## src/rtl/tonemeter_if.sv

```systemverilog
// Avalon-MM register bus between the fabric (master) and the tonemeter (slave).
// Carries address/read/write strobes, write data and registered read data.
// No waitrequest: every strobe completes in the cycle it is presented.
`timescale 1ns/1ps
interface tonemeter_if;
    logic        avs_address;
    logic        avs_read;
    logic [31:0] avs_readdata;
    logic        avs_write;
    logic [31:0] avs_writedata;

    modport master (
        output avs_address,
        output avs_read,
        output avs_write,
        output avs_writedata,
        input  avs_readdata
    );

    modport slave (
        input  avs_address,
        input  avs_read,
        input  avs_write,
        input  avs_writedata,
        output avs_readdata
    );
endinterface

```

## src/rtl/tonemeter.sv

```systemverilog
// Tone frequency meter: counts rising edges of coe_tone over an fclk-cycle gate, reports Hz.
// Latency: edge counted 3 clk edges after first sample; read data registered, latency 1.
// Backpressure: none; the slave accepts one read/write per strobe cycle, no waitrequest.
`timescale 1ns/1ps
module tonemeter #(
    parameter int unsigned fclk = 50000000
) (
    input  logic       clk,
    input  logic       reset,
    tonemeter_if.slave avs,
    input  logic       coe_tone
);
    localparam logic [31:0] LP_GATE_LAST = 32'(fclk - 1);

    logic        r_s1, r_s2, r_s3;
    logic        r_enable;
    logic [31:0] r_gate_cnt;
    logic [31:0] r_edge_cnt;
    logic [31:0] r_freq;
    logic        r_valid;
    logic        r_overrun;
    logic [31:0] r_readdata;

    logic        w_edge;
    logic        w_wr_ctrl;
    logic        w_rd_freq;
    logic        w_rd_stat;
    logic        w_gate_end;
    logic [31:0] w_edge_sum;
    logic [31:0] w_status;
    logic        w_unused_wdata;

    assign w_edge     = r_s2 & ~r_s3;
    assign w_wr_ctrl  = avs.avs_write &  avs.avs_address;
    assign w_rd_freq  = avs.avs_read  & ~avs.avs_address;
    assign w_rd_stat  = avs.avs_read  &  avs.avs_address;
    assign w_gate_end = r_enable & (r_gate_cnt == LP_GATE_LAST);
    // Saturating add; the same sum feeds both the running count and the gate-end latch,
    // so an edge arriving on the gate-end cycle lands in the closing window.
    assign w_edge_sum = (r_edge_cnt == 32'hFFFF_FFFF) ? r_edge_cnt
                                                      : r_edge_cnt + {31'b0, w_edge};
    assign w_status   = {29'b0, r_enable, r_overrun, r_valid};
    assign w_unused_wdata = ^avs.avs_writedata[31:1];

    assign avs.avs_readdata = r_readdata;

    // Two-flop synchronizer plus history flop for rising-edge detection.
    always_ff @(posedge clk or posedge reset) begin
        if (reset) begin
            r_s1 <= 1'b0;
            r_s2 <= 1'b0;
            r_s3 <= 1'b0;
        end else begin
            r_s1 <= coe_tone;
            r_s2 <= r_s1;
            r_s3 <= r_s2;
        end
    end

    // Enable bit, written through the CTRL register.
    always_ff @(posedge clk or posedge reset) begin
        if (reset) begin
            r_enable <= 1'b0;
        end else if (w_wr_ctrl) begin
            r_enable <= avs.avs_writedata[0];
        end
    end

    // Gate and edge counters; a CTRL write, disable or gate end restarts the window.
    always_ff @(posedge clk or posedge reset) begin
        if (reset) begin
            r_gate_cnt <= 32'd0;
            r_edge_cnt <= 32'd0;
        end else if (w_wr_ctrl || !r_enable || w_gate_end) begin
            r_gate_cnt <= 32'd0;
            r_edge_cnt <= 32'd0;
        end else begin
            r_gate_cnt <= r_gate_cnt + 32'd1;
            r_edge_cnt <= w_edge_sum;
        end
    end

    // Result latch and status flags; a gate-end set beats a same-cycle read clear.
    always_ff @(posedge clk or posedge reset) begin
        if (reset) begin
            r_freq    <= 32'd0;
            r_valid   <= 1'b0;
            r_overrun <= 1'b0;
        end else begin
            if (w_gate_end) begin
                r_freq <= w_edge_sum;
            end

            if (w_gate_end) begin
                r_valid <= 1'b1;
            end else if (w_rd_freq) begin
                r_valid <= 1'b0;
            end

            // A FREQ read in the gate-end cycle consumes the old result, so it is no overrun.
            if (w_gate_end && r_valid && !w_rd_freq) begin
                r_overrun <= 1'b1;
            end else if (w_rd_stat) begin
                r_overrun <= 1'b0;
            end
        end
    end

    // Registered read data sampled from the read cycle's (pre-update) register state.
    always_ff @(posedge clk or posedge reset) begin
        if (reset) begin
            r_readdata <= 32'd0;
        end else if (avs.avs_read) begin
            r_readdata <= avs.avs_address ? w_status : r_freq;
        end
    end
endmodule
```

## src/flat_wrapper.sv

```systemverilog
// flat-port wrapper written by rule: the top's interface ports become plain ports
module tonemeter_flat 
#(
    parameter int unsigned fclk = 50000000
)
  (clk, reset, coe_tone, avs_avs_address, avs_avs_read, avs_avs_write, avs_avs_writedata, avs_avs_readdata);
  tonemeter_if avs_i ();
  input  logic clk;
  input  logic reset;
  input  logic coe_tone;
  input wire logic [$bits(avs_i.avs_address)-1:0] avs_avs_address;
  input wire logic [$bits(avs_i.avs_read)-1:0] avs_avs_read;
  input wire logic [$bits(avs_i.avs_write)-1:0] avs_avs_write;
  input wire logic [$bits(avs_i.avs_writedata)-1:0] avs_avs_writedata;
  output wire logic [$bits(avs_i.avs_readdata)-1:0] avs_avs_readdata;
  assign avs_i.avs_address = avs_avs_address;
  assign avs_i.avs_read = avs_avs_read;
  assign avs_i.avs_write = avs_avs_write;
  assign avs_i.avs_writedata = avs_avs_writedata;
  assign avs_avs_readdata = avs_i.avs_readdata;
  tonemeter #(.fclk(fclk)) u_core (.clk(clk), .reset(reset), .avs(avs_i), .coe_tone(coe_tone));
endmodule
```

## config.mk

```make
export PLATFORM = ihp-sg13g2
export DESIGN_NAME = tonemeter_flat
export DESIGN_NICKNAME = d
export VERILOG_FILES = /design/src/rtl/tonemeter_if.sv /design/src/rtl/tonemeter.sv /design/src/flat_wrapper.sv
export SDC_FILE = /design/constraint.sdc
export NUM_CORES = 1
export LEC_CHECK = 0
export BUFFER_PORTS_ARGS = -buffer_cell sg13g2_buf_4
export CORE_ASPECT_RATIO = 0.7
export CORE_MARGIN = 35
export CORE_UTILIZATION = 45
export CTS_CLUSTER_DIAMETER = 200
export CTS_CLUSTER_SIZE = 8
export DETAILED_ROUTE_END_ITERATION = 10
export PLACE_DENSITY = 0.65
export RECOVER_POWER = 50
export SYNTH_ARGS = -nofsm -noshare
export SYNTH_HDL_FRONTEND = slang
export SYNTH_SLANG_ARGS = --single-unit
export TNS_END_PERCENT = 5
```

## constraint.sdc

```tcl
create_clock -name clk -period 5.91 [get_ports clk]
set_input_delay 0.2955 -clock clk [delete_from_list [all_inputs] [get_ports clk]]
set_output_delay 0.2955 -clock clk [all_outputs]
set_load 0.05 [all_outputs]
```

==> results.md, run 1 <==
- Yosys warns: 1
- Placed insts: roughly 660
- Startpoint types: register
- CTS tree: built
- Resized Gates After CTS: 0
- Least-Margin Pin Slew: slightly above 400 ps
- Min Tclk post-route: 2060 ps
- Worst path max stage delay: around 260 ps
- DRC errors left: 0
- Via/cell ratio: roughly 6.2
- # H-tree levels: 5
- IO Pins: 70
- Final setup TNS: 0 ps
- Gr usage total: around 4.7%
- WL Metal3: 9.15 mm
- Hold Path Class: in2reg
- Initial core utilization: between 40 and 50%
- Critical-path top delay cell: and4_1
- Register area share after synthesis: a little under three fifths
- RSZ-0062 raised after global routing: false
- 1st-iter DRT viols: approximately 210
- Via count: roughly 4400
- Finished Layout Cells: just over 700
- # diodes: 0
- Uppermost layer routed: Metal4
- Power per Cell Area: 180 mW/mm²
- Layout cell share with drive strength beyond 1: about 10%
- Row count: 35
- TritonRoute pass-1 iters: 4
- Placer Congestion: around 0.48
- Final Hold Vio Count: 0
- Failing checks: fanout limit
- Critical path arrival: approximately 2300 ps
- Antenna violations before repair: 0
- Req. time, crit path: around 6000 ps
- Vias in the first global route: ~4700
- GRT Residual Overflow: 0
- CP Max Fanout: 8
- Post-synthesis to final-layout area growth: 13.9%
- First-pass GRT wire length: around 30 mm
- Critical path class: reg2reg
- Max-fanout violation count: 1
- Post-detailed-route wirelength per cell: ~27 µm
- Filler cells: 1405
- Cts bufs inserted: about 50
- Slew HR: a little over four fifths
- Max Freq: a little under 500 MHz
- #FFs+latches synth: roughly 130
- Skew final: ~8.4 ps
- Pin count of the biggest net entering global routing: 17
- Leakage: roughly 840 nW
- TritonCTS Sinks: approximately 130
- Synthesized instance count: ~600
- Tap cells: 0
- Routed Antenna Nets: 0
- PortBufs: 38
- Final slew viol count: 0
- Worst path most repeated cell: buf_1
- Max IR drop VDD: around 0.0024 V
- Tcrit/Tclk final: 34.9%
- Cell Area, Synth: roughly 0.012 mm²
- Die area: 0.0541 mm²
- Metal4 routed WL: 191 µm
- Max-Cap Viols: 0
- Number of distinct library cells after synthesis: 35
- Most used DFF post-synth: dfrbpq_1
- Worst-path clk slew: ~20 ps
- Crit path cell chain: and4_1, and4_1, buf_1, and2_1, buf_1, buf_1, buf_1, buf_1, nor2_1, a21oi_1
- Die H: approximately 210 µm
- Routed wire length: 18.9 mm
- Final setup vio count: 0
- Post-DP HPWL: ~14 mm
- CTS max path bufs: 3
- Status: finished with violations
- Synth Net Count: 640
- Mapped Avg Cell Area: approximately 20 µm²
- DRT Metal2 WL: around 9.5 mm
- CTS Root Cell: buf_8
- CORE AREA: 0.0255 mm²
- Worst-Skew Late Latency: between 300 and 400 ps
- Die Width: between 200 and 300 µm
- Setup crit end kind: register
- Fin nets: 745
## placed cells by master, fill, tap and decap left out, types with 3 or more instances in the layout
| master | instances |
|---|---|
| nor2_1 | 70 |
| and2_1 | 24 |
| dfrbpq_1 | 134 |
| xor2_1 | 25 |
| nand4_1 | 22 |
| a22oi_1 | 7 |
| nand2_1 | 44 |
| mux2_1 | 36 |
| xnor2_1 | 28 |
| and4_1 | 8 |
| buf_8 | 33 |
| nor3_1 | 5 |
| nand2_2 | 4 |
| nor2b_1 | 40 |
| buf_16 | 16 |
| nand3_1 | 18 |
| nor4_2 | 11 |
| or2_1 | 3 |
| a21oi_1 | 20 |
| nand2b_1 | 7 |
| inv_1 | 15 |
| and3_1 | 9 |
| o21ai_1 | 20 |
| buf_1 | 91 |
| nor4_1 | 6 |
## metal layers
metal	global-route usage, %	vias to the layer above
Metal5	0	-
Metal4	0	0
Metal3	8.25	41
Metal2	10.9	1988
Metal1	-	2352
## where the power goes
part	internal [mW]	switching (mW)	total, mW
clock	0.804	0.333	1.14
sequential	1.23	0.00293	1.24
combinational	0.0137	0.0330	0.0467
total	2.05	0.369	2.42
## stage by stage
step / instance area, µm² / utilization (%) / total power [mW] / hold slack [ps] / setup WS, ps
after global routing: 13400 / 52.5 / 2.49 / 98.2 / 3620
after detailed placement: 12100 / 47.4 / 1.30 / 192 / 3840
after global placement: 12100 / 47.4 / 1.29 / 196 / 3910
after CTS: 13600 / 53.4 / 2.44 / 4.35 / 3830
after floorplan: 11800 / - / 1.29 / 184 / 3120
final: 13400 / 52.5 / 2.42 / 117 / 3850
## logic make-up (layout without fill, tap and decap cells)
logic type      Yosys count  in the layout  share of synthesized area (%)
buf+inv                  51            160                           5.82
compound gates           50             50                           4.06
xor+xnor                 53             53                           6.53
mux                      36             36                           5.55
flops                   134            134                           55.7
simple gates            278            278                           22.3
## worst paths after layout
kind | start | endpoint | slack (ps) | cells after the start
hold / removal | avs_avs_writedata[0] | u_core.r_enable | 120 | 3
setup / recovery | u_core.r_gate_cnt[0] | u_core.r_freq[15] | 3850 | 10
hold reg to reg | u_core.r_s1 | u_core.r_s2 | 200 | 0
min in group asynchronous | reset | u_core.avs.avs_readdata[7] | 330 | 2
max in group asynchronous | reset | u_core.avs.avs_readdata[26] | 4190 | 8
setup reg to reg | u_core.r_gate_cnt[0] | u_core.r_freq[15] | 3850 | 10
## Yosys cell counts, types with 8 or more instances
| cell | count | area share (%) |
|---|---|---|
| o21ai_1 | 20 | 1.5 |
| mux2_1 | 36 | 5.5 |
| a21oi_1 | 20 | 1.5 |
| buf_2 | 8 | 0.62 |
| nand4_1 | 22 | 2.0 |
| buf_1 | 12 | 0.74 |
| buf_8 | 14 | 2.8 |
| nor2_1 | 70 | 4.3 |
| xor2_1 | 25 | 3.1 |
| dfrbpq_1 | 134 | 56 |
| and3_1 | 9 | 0.97 |
| nor4_2 | 11 | 2.0 |
| nand3_1 | 18 | 1.4 |
| nand2_1 | 44 | 2.7 |
| and2_1 | 24 | 1.8 |
| nor2b_1 | 40 | 3.1 |
| inv_1 | 9 | 0.42 |
| xnor2_1 | 28 | 3.5 |
| and4_1 | 8 | 0.99 |
## critical path: cells and delay by family (launching register included)
kind / cells / cell delay (ps)
compound gates: 1 / 80
flops: 1 / 220
simple gates: 4 / 680
buf+inv: 5 / 950
## cell type report
type / instances / area, µm² / share of cell area (%)
clock inverters: 6 / 32.7 / 0.243
inverters: 9 / 49.0 / 0.365
flip-flops and latches: 134 / 6560 / 48.9
clock buffers: 49 / 1500 / 11.2
multi-input cells: 417 / 4530 / 33.8
repair buffers: 96 / 735 / 5.48
## sequential cells by signal, indices dropped and copies added (netlist names)
| register | count |
|---|---|
| u_core.avs.avs_readdata | 32 |
| u_core.r_edge_cnt | 32 |
| u_core.r_freq | 32 |
| u_core.r_gate_cnt | 32 |
| u_core.r_enable | 1 |
| u_core.r_overrun | 1 |
| u_core.r_s1 | 1 |
| u_core.r_s2 | 1 |
| u_core.r_s3 | 1 |
| u_core.r_valid | 1 |
## timing repair
action | CTS | global route
hold buffers | 0 | 1
setup endpoints to repair | 0 | 0
setup buffers | 0 | 0
hold endpoints to repair | 0 | 1
Power figures use the tool's default switching activity.
==> run 2: changes to the inputs <==
--- a/config.mk
+++ b/config.mk
@@ -12,7 +12,7 @@
 export CTS_CLUSTER_DIAMETER = 200
 export CTS_CLUSTER_SIZE = 8
 export DETAILED_ROUTE_END_ITERATION = 10
-export PLACE_DENSITY = 0.65
+export PLACE_DENSITY = 0.68
 export RECOVER_POWER = 50
 export SYNTH_ARGS = -nofsm -noshare
 export SYNTH_HDL_FRONTEND = slang
==> constraint.sdc (replaced) <==
create_clock -name clk -period 1.7 [get_ports clk]
set_input_delay 0.085 -clock clk [delete_from_list [all_inputs] [get_ports clk]]
set_output_delay 0.085 -clock clk [all_outputs]
set_load 0.05 [all_outputs]
==> run 2 against run 1 <==
  * The run still ends with fanout limit unresolved
  * Power increased to 3.5 times the previous value
  * Clock skew decreased by 0.95 ps
  * Design area increased by 3.8%
  * Hold slack worse by 82 ps
  * Clock power rose to 3.5 times the previous value
  * Flip-flop and latch count stayed put
  * Largest cell class unchanged
==> results.md, run 2 (synthesis gave the netlist of run 1 again) <==
- Critical path arrival: 1820 ps (was 2290 ps)
- Hold Path Class: in2reg (unchanged)
- Area of the multi-input gates: 0.00453 mm² (unchanged)
- Layout cell share with drive strength beyond 1: 15.2% (was 10.1%)
- Post-DP HPWL: 14.8 mm (was 13.9 mm)
- Via/cell ratio: 6.19 (was 6.16)
- Final Hold Vio Count: 0 (unchanged)
- Post-detailed-route wirelength per cell: 27.3 µm (was 26.6 µm)
- Placed insts: 676 (was 655)
- Final setup TNS: 0 ps (unchanged)
- CTS max path bufs: 3 (unchanged)
- Commonest non-fill, non-tap cells in the layout: 134 x dfrbpq_1, 72 x buf_1, 70 x nor2_1, 44 x nand2_1, 40 x nor2b_1 (was 134 x dfrbpq_1, 91 x buf_1, 70 x nor2_1, 44 x nand2_1, 40 x nor2b_1)
- Slew HR: 90.7% (was 83.9%)
- Max Freq: 631 MHz (was 485 MHz)
- CTS tree: built (unchanged)
- Most common cell after layout, fill and taps aside: dfrbpq_1 (unchanged)
- Initial core utilization: 46.1% (unchanged)
- Final setup vio count: 0 (unchanged)
- Req. time, crit path: 1930 ps (was 6140 ps)
- Die Width: 263 µm (unchanged)
- Vias in the first global route: 4939 (was 4730)
- CORE AREA: 0.0255 mm² (unchanged)
- Critical path class: reg2reg (unchanged)
- Least-Margin Pin Slew: 234 ps (was 405 ps)
- Reg power frac: 50.8% (was 51.1%)
- RSZ-0062 raised after global routing: false (unchanged)
- TritonRoute pass-1 iters: 4 (unchanged)
- Leakage: 825 nW (was 839 nW)
- Failing checks: fanout limit (unchanged)
- Worst path most repeated cell: buf_1 (unchanged)
- Fin nets: 770 (was 745)
- PortBufs: 38 (unchanged)
- Die H: 205 µm (unchanged)
- Sw frac: 15.3% (was 15.2%)
- Cts bufs inserted: 49 (unchanged)
- Startpoint types: register (unchanged)
- Crit path cell chain: and3_1, nand4_1, buf_1, buf_1, nor3_1, xnor2_1, and2_1, o21ai_1 (was and4_1, and4_1, buf_1, and2_1, buf_1, buf_1, buf_1, buf_1, nor2_1, a21oi_1)
- Worst path max stage delay: 210 ps (was 260 ps)
- Max-Cap Viols: 0 (unchanged)
- Finished Layout Cells: 736 (was 711)
- Antenna violations before repair: 0 (unchanged)
- # H-tree levels: 5 (unchanged)
- Die area: 0.0541 mm² (unchanged)
- Register Area: 0.00656 mm² (unchanged)
- Psw: 1.30 mW (was 369 µW)
- Int Power: 7.16 mW (was 2.05 mW)
- Filler cells: 1338 (was 1405)
- CP Max Fanout: 8 (unchanged)
- Critical-path top delay cell: dfrbpq_1 (was and4_1)
- Via count: 4557 (was 4381)
- Routed wire length: 20.1 mm (was 18.9 mm)
- CTS Root Cell: buf_8 (unchanged)
- Tap cells: 0 (unchanged)
- Pin count of the biggest net entering global routing: 17 (unchanged)
- Placer Congestion: 0.484 (was 0.483)
- Max-fanout violation count: 1 (unchanged)
- Skew final: 7.44 ps (was 8.39 ps)
- Power per Cell Area: 607 mW/mm² (was 180 mW/mm²)
- Row count: 35 (unchanged)
- Routed Antenna Nets: 0 (unchanged)
- Worst-path clk slew: 30 ps (was 20 ps)
- Worst-Skew Late Latency: 360 ps (was 370 ps)
- # diodes: 0 (unchanged)
- Post-synthesis to final-layout area growth: 18.2% (was 13.9%)
- Max IR drop VDD: 0.0176 V (was 0.00237 V)
- Logic pwr share: 2.3% (was 1.9%)
- Min Tclk post-route: 1580 ps (was 2060 ps)
- Gr usage total: 4.93% (was 4.72%)
- TritonCTS Sinks: 134 (unchanged)
- Clock power share: 46.8% (was 47.0%)
- IO Pins: 70 (unchanged)
- Status: finished with violations (unchanged)
- GRT Residual Overflow: 0 (unchanged)
- DRC errors left: 0 (unchanged)
- 1st-iter DRT viols: 209 (was 214)
- Final slew viol count: 0 (unchanged)
- First-pass GRT wire length: 32.0 mm (was 30.7 mm)
- Setup crit end kind: register (unchanged)
- Tcrit/Tclk final: 93.2% (was 34.9%)
## run 2: critical path, delay by kind of cell (launching register included)
family	cells	cell delay (ps)
compound gates	1	70
xor+xnor	1	140
buf+inv	2	390
flops	1	210
simple gates	4	640
## run 2: area by class of cell
| cell class | count | share of cell area [%] |
|---|---|---|
| flip-flops and latches | 134 | 47.2 |
| inverters | 9 | 0.352 |
| repair buffers | 121 | 8.93 |
| clock buffers | 49 | 10.8 |
| clock inverters | 6 | 0.235 |
| multi-input cells | 417 | 32.5 |
## run 2: path summary, 6_finish.rpt
path / start / depth (start not counted) / to / slack [ps]
setup / recovery: u_core.r_edge_cnt[6] / 8 / u_core.r_freq[12] / 120
hold / removal: avs_avs_write / 4 / u_core.r_gate_cnt[6] / 40
setup reg to reg: u_core.r_edge_cnt[6] / 8 / u_core.r_freq[12] / 120
hold reg to reg: u_core.r_s1 / 0 / u_core.r_s2 / 190
max in group asynchronous: reset / 5 / u_core.avs.avs_readdata[29] / 750
min in group asynchronous: reset / 3 / u_core.r_gate_cnt[0] / 400
## run 2: what timing repair did
action | 4_1_cts | 5_1_grt
hold endpoints to repair | 7 | 0
setup endpoints to repair | 0 | 1
gates resized for setup | 0 | 0
hold buffers | 5 | 0
setup buffers | 0 | 0
## run 2: routing by layer
layer | GRT usage (%) | wire length (µm)
Metal2 | 10.9 | 10100
Metal3 | 8.91 | 9740
Metal4 | 0.0631 | 242
Metal5 | 0 | 0
## run 2: power by group through the flow
stage | combinational, mW | sequential (mW) | clock (mW)
floorplan | 0.131 | 4.34 | 0
global placement | 0.188 | 4.33 | 0
detailed placement | 0.194 | 4.33 | 0
CTS | 0.204 | 4.30 | 3.98
global route | 0.217 | 4.30 | 4.12
finish | 0.197 | 4.30 | 3.96
## run 2: stage by stage
| stage | cell area (µm²) | hold slack [ps] | setup slack, ps | power [mW] | utilization (%) |
|---|---|---|---|---|---|
| floorplan | 11800 | 117 | 236 | 4.48 | - |
| global placement | 12300 | 179 | 162 | 4.52 | 48.3 |
| detailed placement | 12300 | 179 | 144 | 4.53 | 48.3 |
| CTS | 13900 | 5.28 | 130 | 8.48 | 54.6 |
| global route | 13900 | 24.1 | 0.0679 | 8.64 | 54.5 |
| finish | 13900 | 35.1 | 116 | 8.45 | 54.5 |
==> run 3: changes to the inputs <==
--- a/config.mk
+++ b/config.mk
@@ -5,7 +5,7 @@
 export SDC_FILE = /design/constraint.sdc
 export NUM_CORES = 1
 export LEC_CHECK = 0
-export BUFFER_PORTS_ARGS = -buffer_cell sg13g2_buf_4
+export BUFFER_PORTS_ARGS = -buffer_cell sg13g2_buf_1
 export CORE_ASPECT_RATIO = 0.7
 export CORE_MARGIN = 35
 export CORE_UTILIZATION = 45
==> run 3 against run 2 <==
  * The flow still finishes with violations (fanout limit)
  * Sequential power barely moved
  * Global-route usage fell by 0.10 points
  * Fmax fell by 0.62%
  * Clock-buffer cell count did not move
  * Design area fell by 2.3%
  * Sequential share of layout area rose by 1.1 points
  * Hold slack improved by 30 ps
  * Power fell by 0.38%
  * Largest power group unchanged
  * Highest routed layer unchanged
==> results.md, run 3 (synthesis gave the netlist of run 1 again) <==
- Max IR drop VDD: 0.00773 V (was 0.0176 V)
- Skew final: 13.3 ps (was 7.44 ps)
- Commonest non-fill, non-tap cells in the layout: 134 x dfrbpq_1, 92 x buf_1, 70 x nor2_1, 44 x nand2_1, 40 x nor2b_1 (was 134 x dfrbpq_1, 72 x buf_1, 70 x nor2_1, 44 x nand2_1, 40 x nor2b_1)
- Via count: 4509 (was 4557)
- Failing checks: fanout limit (unchanged)
- Overall power: 8.42 mW (was 8.45 mW)
- CP Max Fanout: 8 (unchanged)
- Post-synthesis to final-layout area growth: 15.5% (was 18.2%)
- CTS tree: built (unchanged)
- CTS max path bufs: 3 (unchanged)
- Filler cells: 1328 (was 1338)
- Final Hold Vio Count: 0 (unchanged)
- Gr usage total: 4.83% (was 4.93%)
- Tcrit/Tclk final: 93.8% (was 93.2%)
- Post-DP HPWL: 14.5 mm (was 14.8 mm)
- Final slew viol count: 0 (unchanged)
- DRC errors left: 0 (unchanged)
- Row count: 35 (unchanged)
- Tap cells: 0 (unchanged)
- Cts bufs inserted: 49 (unchanged)
- DRT Metal2 WL: 10.1 mm (about the same)
- Antenna violations before repair: 0 (unchanged)
- Worst-path clk slew: 20 ps (was 30 ps)
- Least-Margin Pin Slew: 291 ps (was 234 ps)
- PortBufs: 38 (unchanged)
- Die area: 0.0541 mm² (unchanged)
- Critical path class: reg2reg (unchanged)
- Via/cell ratio: 6.21 (was 6.19)
- Fin nets: 760 (was 770)
- Max Freq: 627 MHz (was 631 MHz)
- 1st-iter DRT viols: 222 (was 209)
- RSZ-0062 raised after global routing: false (unchanged)
- # diodes: 0 (unchanged)
- Die H: 205 µm (unchanged)
- Power per Cell Area: 619 mW/mm² (was 607 mW/mm²)
- Max-fanout violation count: 1 (unchanged)
- Post-detailed-route wirelength per cell: 26.9 µm (was 27.3 µm)
- GRT Residual Overflow: 0 (unchanged)
- Die Width: 263 µm (unchanged)
- Critical path arrival: 1840 ps (was 1820 ps)
- Final setup TNS: 0 ps (unchanged)
- Vias in the first global route: 4806 (was 4939)
- Req. time, crit path: 1950 ps (was 1930 ps)
- Post-CTS setup buffer count: 0 (unchanged)
- Min Tclk post-route: 1590 ps (was 1580 ps)
- Most common cell after layout, fill and taps aside: dfrbpq_1 (unchanged)
- Worst-Skew Late Latency: 370 ps (was 360 ps)
- Max-Cap Viols: 0 (unchanged)
- WL Metal3: 9.33 mm (was 9.74 mm)
- Initial core utilization: 46.1% (unchanged)
- Pin count of the biggest net entering global routing: 17 (unchanged)
- Layout cell share with drive strength beyond 1: 11.8% (was 15.2%)
- CORE AREA: 0.0255 mm² (unchanged)
- Leakage: 843 nW (was 825 nW)
- Setup crit end kind: register (unchanged)
- Placer Congestion: 0.483 (was 0.484)
- # H-tree levels: 5 (unchanged)
- CTS Root Cell: buf_8 (unchanged)
- Startpoint types: register (unchanged)
- First-pass GRT wire length: 31.3 mm (was 32.0 mm)
- TritonCTS Sinks: 134 (unchanged)
- Metal4 routed WL: 154 µm (was 242 µm)
- Routed wire length: 19.5 mm (was 20.1 mm)
- Status: finished with violations (unchanged)
- IO Pins: 70 (unchanged)
- Hold Path Class: in2reg (unchanged)
- TritonRoute pass-1 iters: 4 (unchanged)
- Uppermost layer routed: Metal4 (unchanged)
- Final setup vio count: 0 (unchanged)
- Slew HR: 88.4% (was 90.7%)
- Routed Antenna Nets: 0 (unchanged)
[run 3: changes by cell type in the layout (fill, tap and decap cells not counted), sizes merged]
cell	previous run	this run
dlygate4sd2	2	0
dlygate4sd3	5	3
buf	163	157
[run 3: repair_timing]
action | 4_1_cts | 5_1_grt
hold endpoints to repair | 2 | 0
hold buffers | 3 | 0
endpoints found under the setup margin | 0 | 6
gates resized for setup | 0 | 3
[run 3: routing by layer]
metal	GRT usage (%)	up-vias
Metal5	0	-
Metal4	0	0
Metal3	8.52	48
Metal2	11.0	2069
Metal1	-	2392
[run 3: cell type report]
| cell class | instances | area [µm²] | area share [%] |
|---|---|---|---|
| Multi-Input combinational cell | 417 | 4530 | 33.3 |
| Inverter | 9 | 49.0 | 0.360 |
| Clock buffer | 49 | 1500 | 11.1 |
| Sequential cell | 134 | 6560 | 48.3 |
| Clock inverter | 6 | 32.7 | 0.240 |
| Timing Repair Buffer | 111 | 925 | 6.80 |
[run 3: worst paths after layout]
kind | from | to | slack [ps] | depth (start not counted)
max in group asynchronous | reset | u_core.r_gate_cnt[15] | 980 | 5
min in group asynchronous | reset | u_core.r_freq[6] | 190 | 3
min reg2reg | u_core.r_s1 | u_core.r_s2 | 190 | 0
max reg2reg | u_core.r_gate_cnt[1] | u_core.r_gate_cnt[15] | 110 | 7
min | avs_avs_write | u_core.r_gate_cnt[5] | 60 | 4
max | u_core.r_gate_cnt[1] | u_core.r_gate_cnt[15] | 110 | 7
[run 3: critical path, cell delays in order (launching register included)]
cell and delay, ps:
dfrbpq_1 220, and4_1 250, and4_1 230, buf_1 170
and2_1 230, and4_1 220, xnor2_1 110, nor2_1 50
[run 3: through the flow]
stage	std cells	area, µm²	hold WS, ps	utilization [%]	setup slack (ps)
finish	726	13600	64.9	53.3	106
global route	726	13600	70.6	53.3	10.5
CTS	726	13600	38.7	53.3	116
detailed placement	668	12000	174	47.1	134
global placement	668	12000	175	47.1	147
floorplan	602	11800	117	-	236
[run 3: where the power goes]
| part | switching (mW) | internal (mW) | total (mW) |
|---|---|---|---|
| clock | 1.14 | 2.79 | 3.93 |
| combinational | 0.123 | 0.0670 | 0.190 |
| sequential | 0.0100 | 4.29 | 4.30 |
| total | 1.27 | 7.15 | 8.42 |
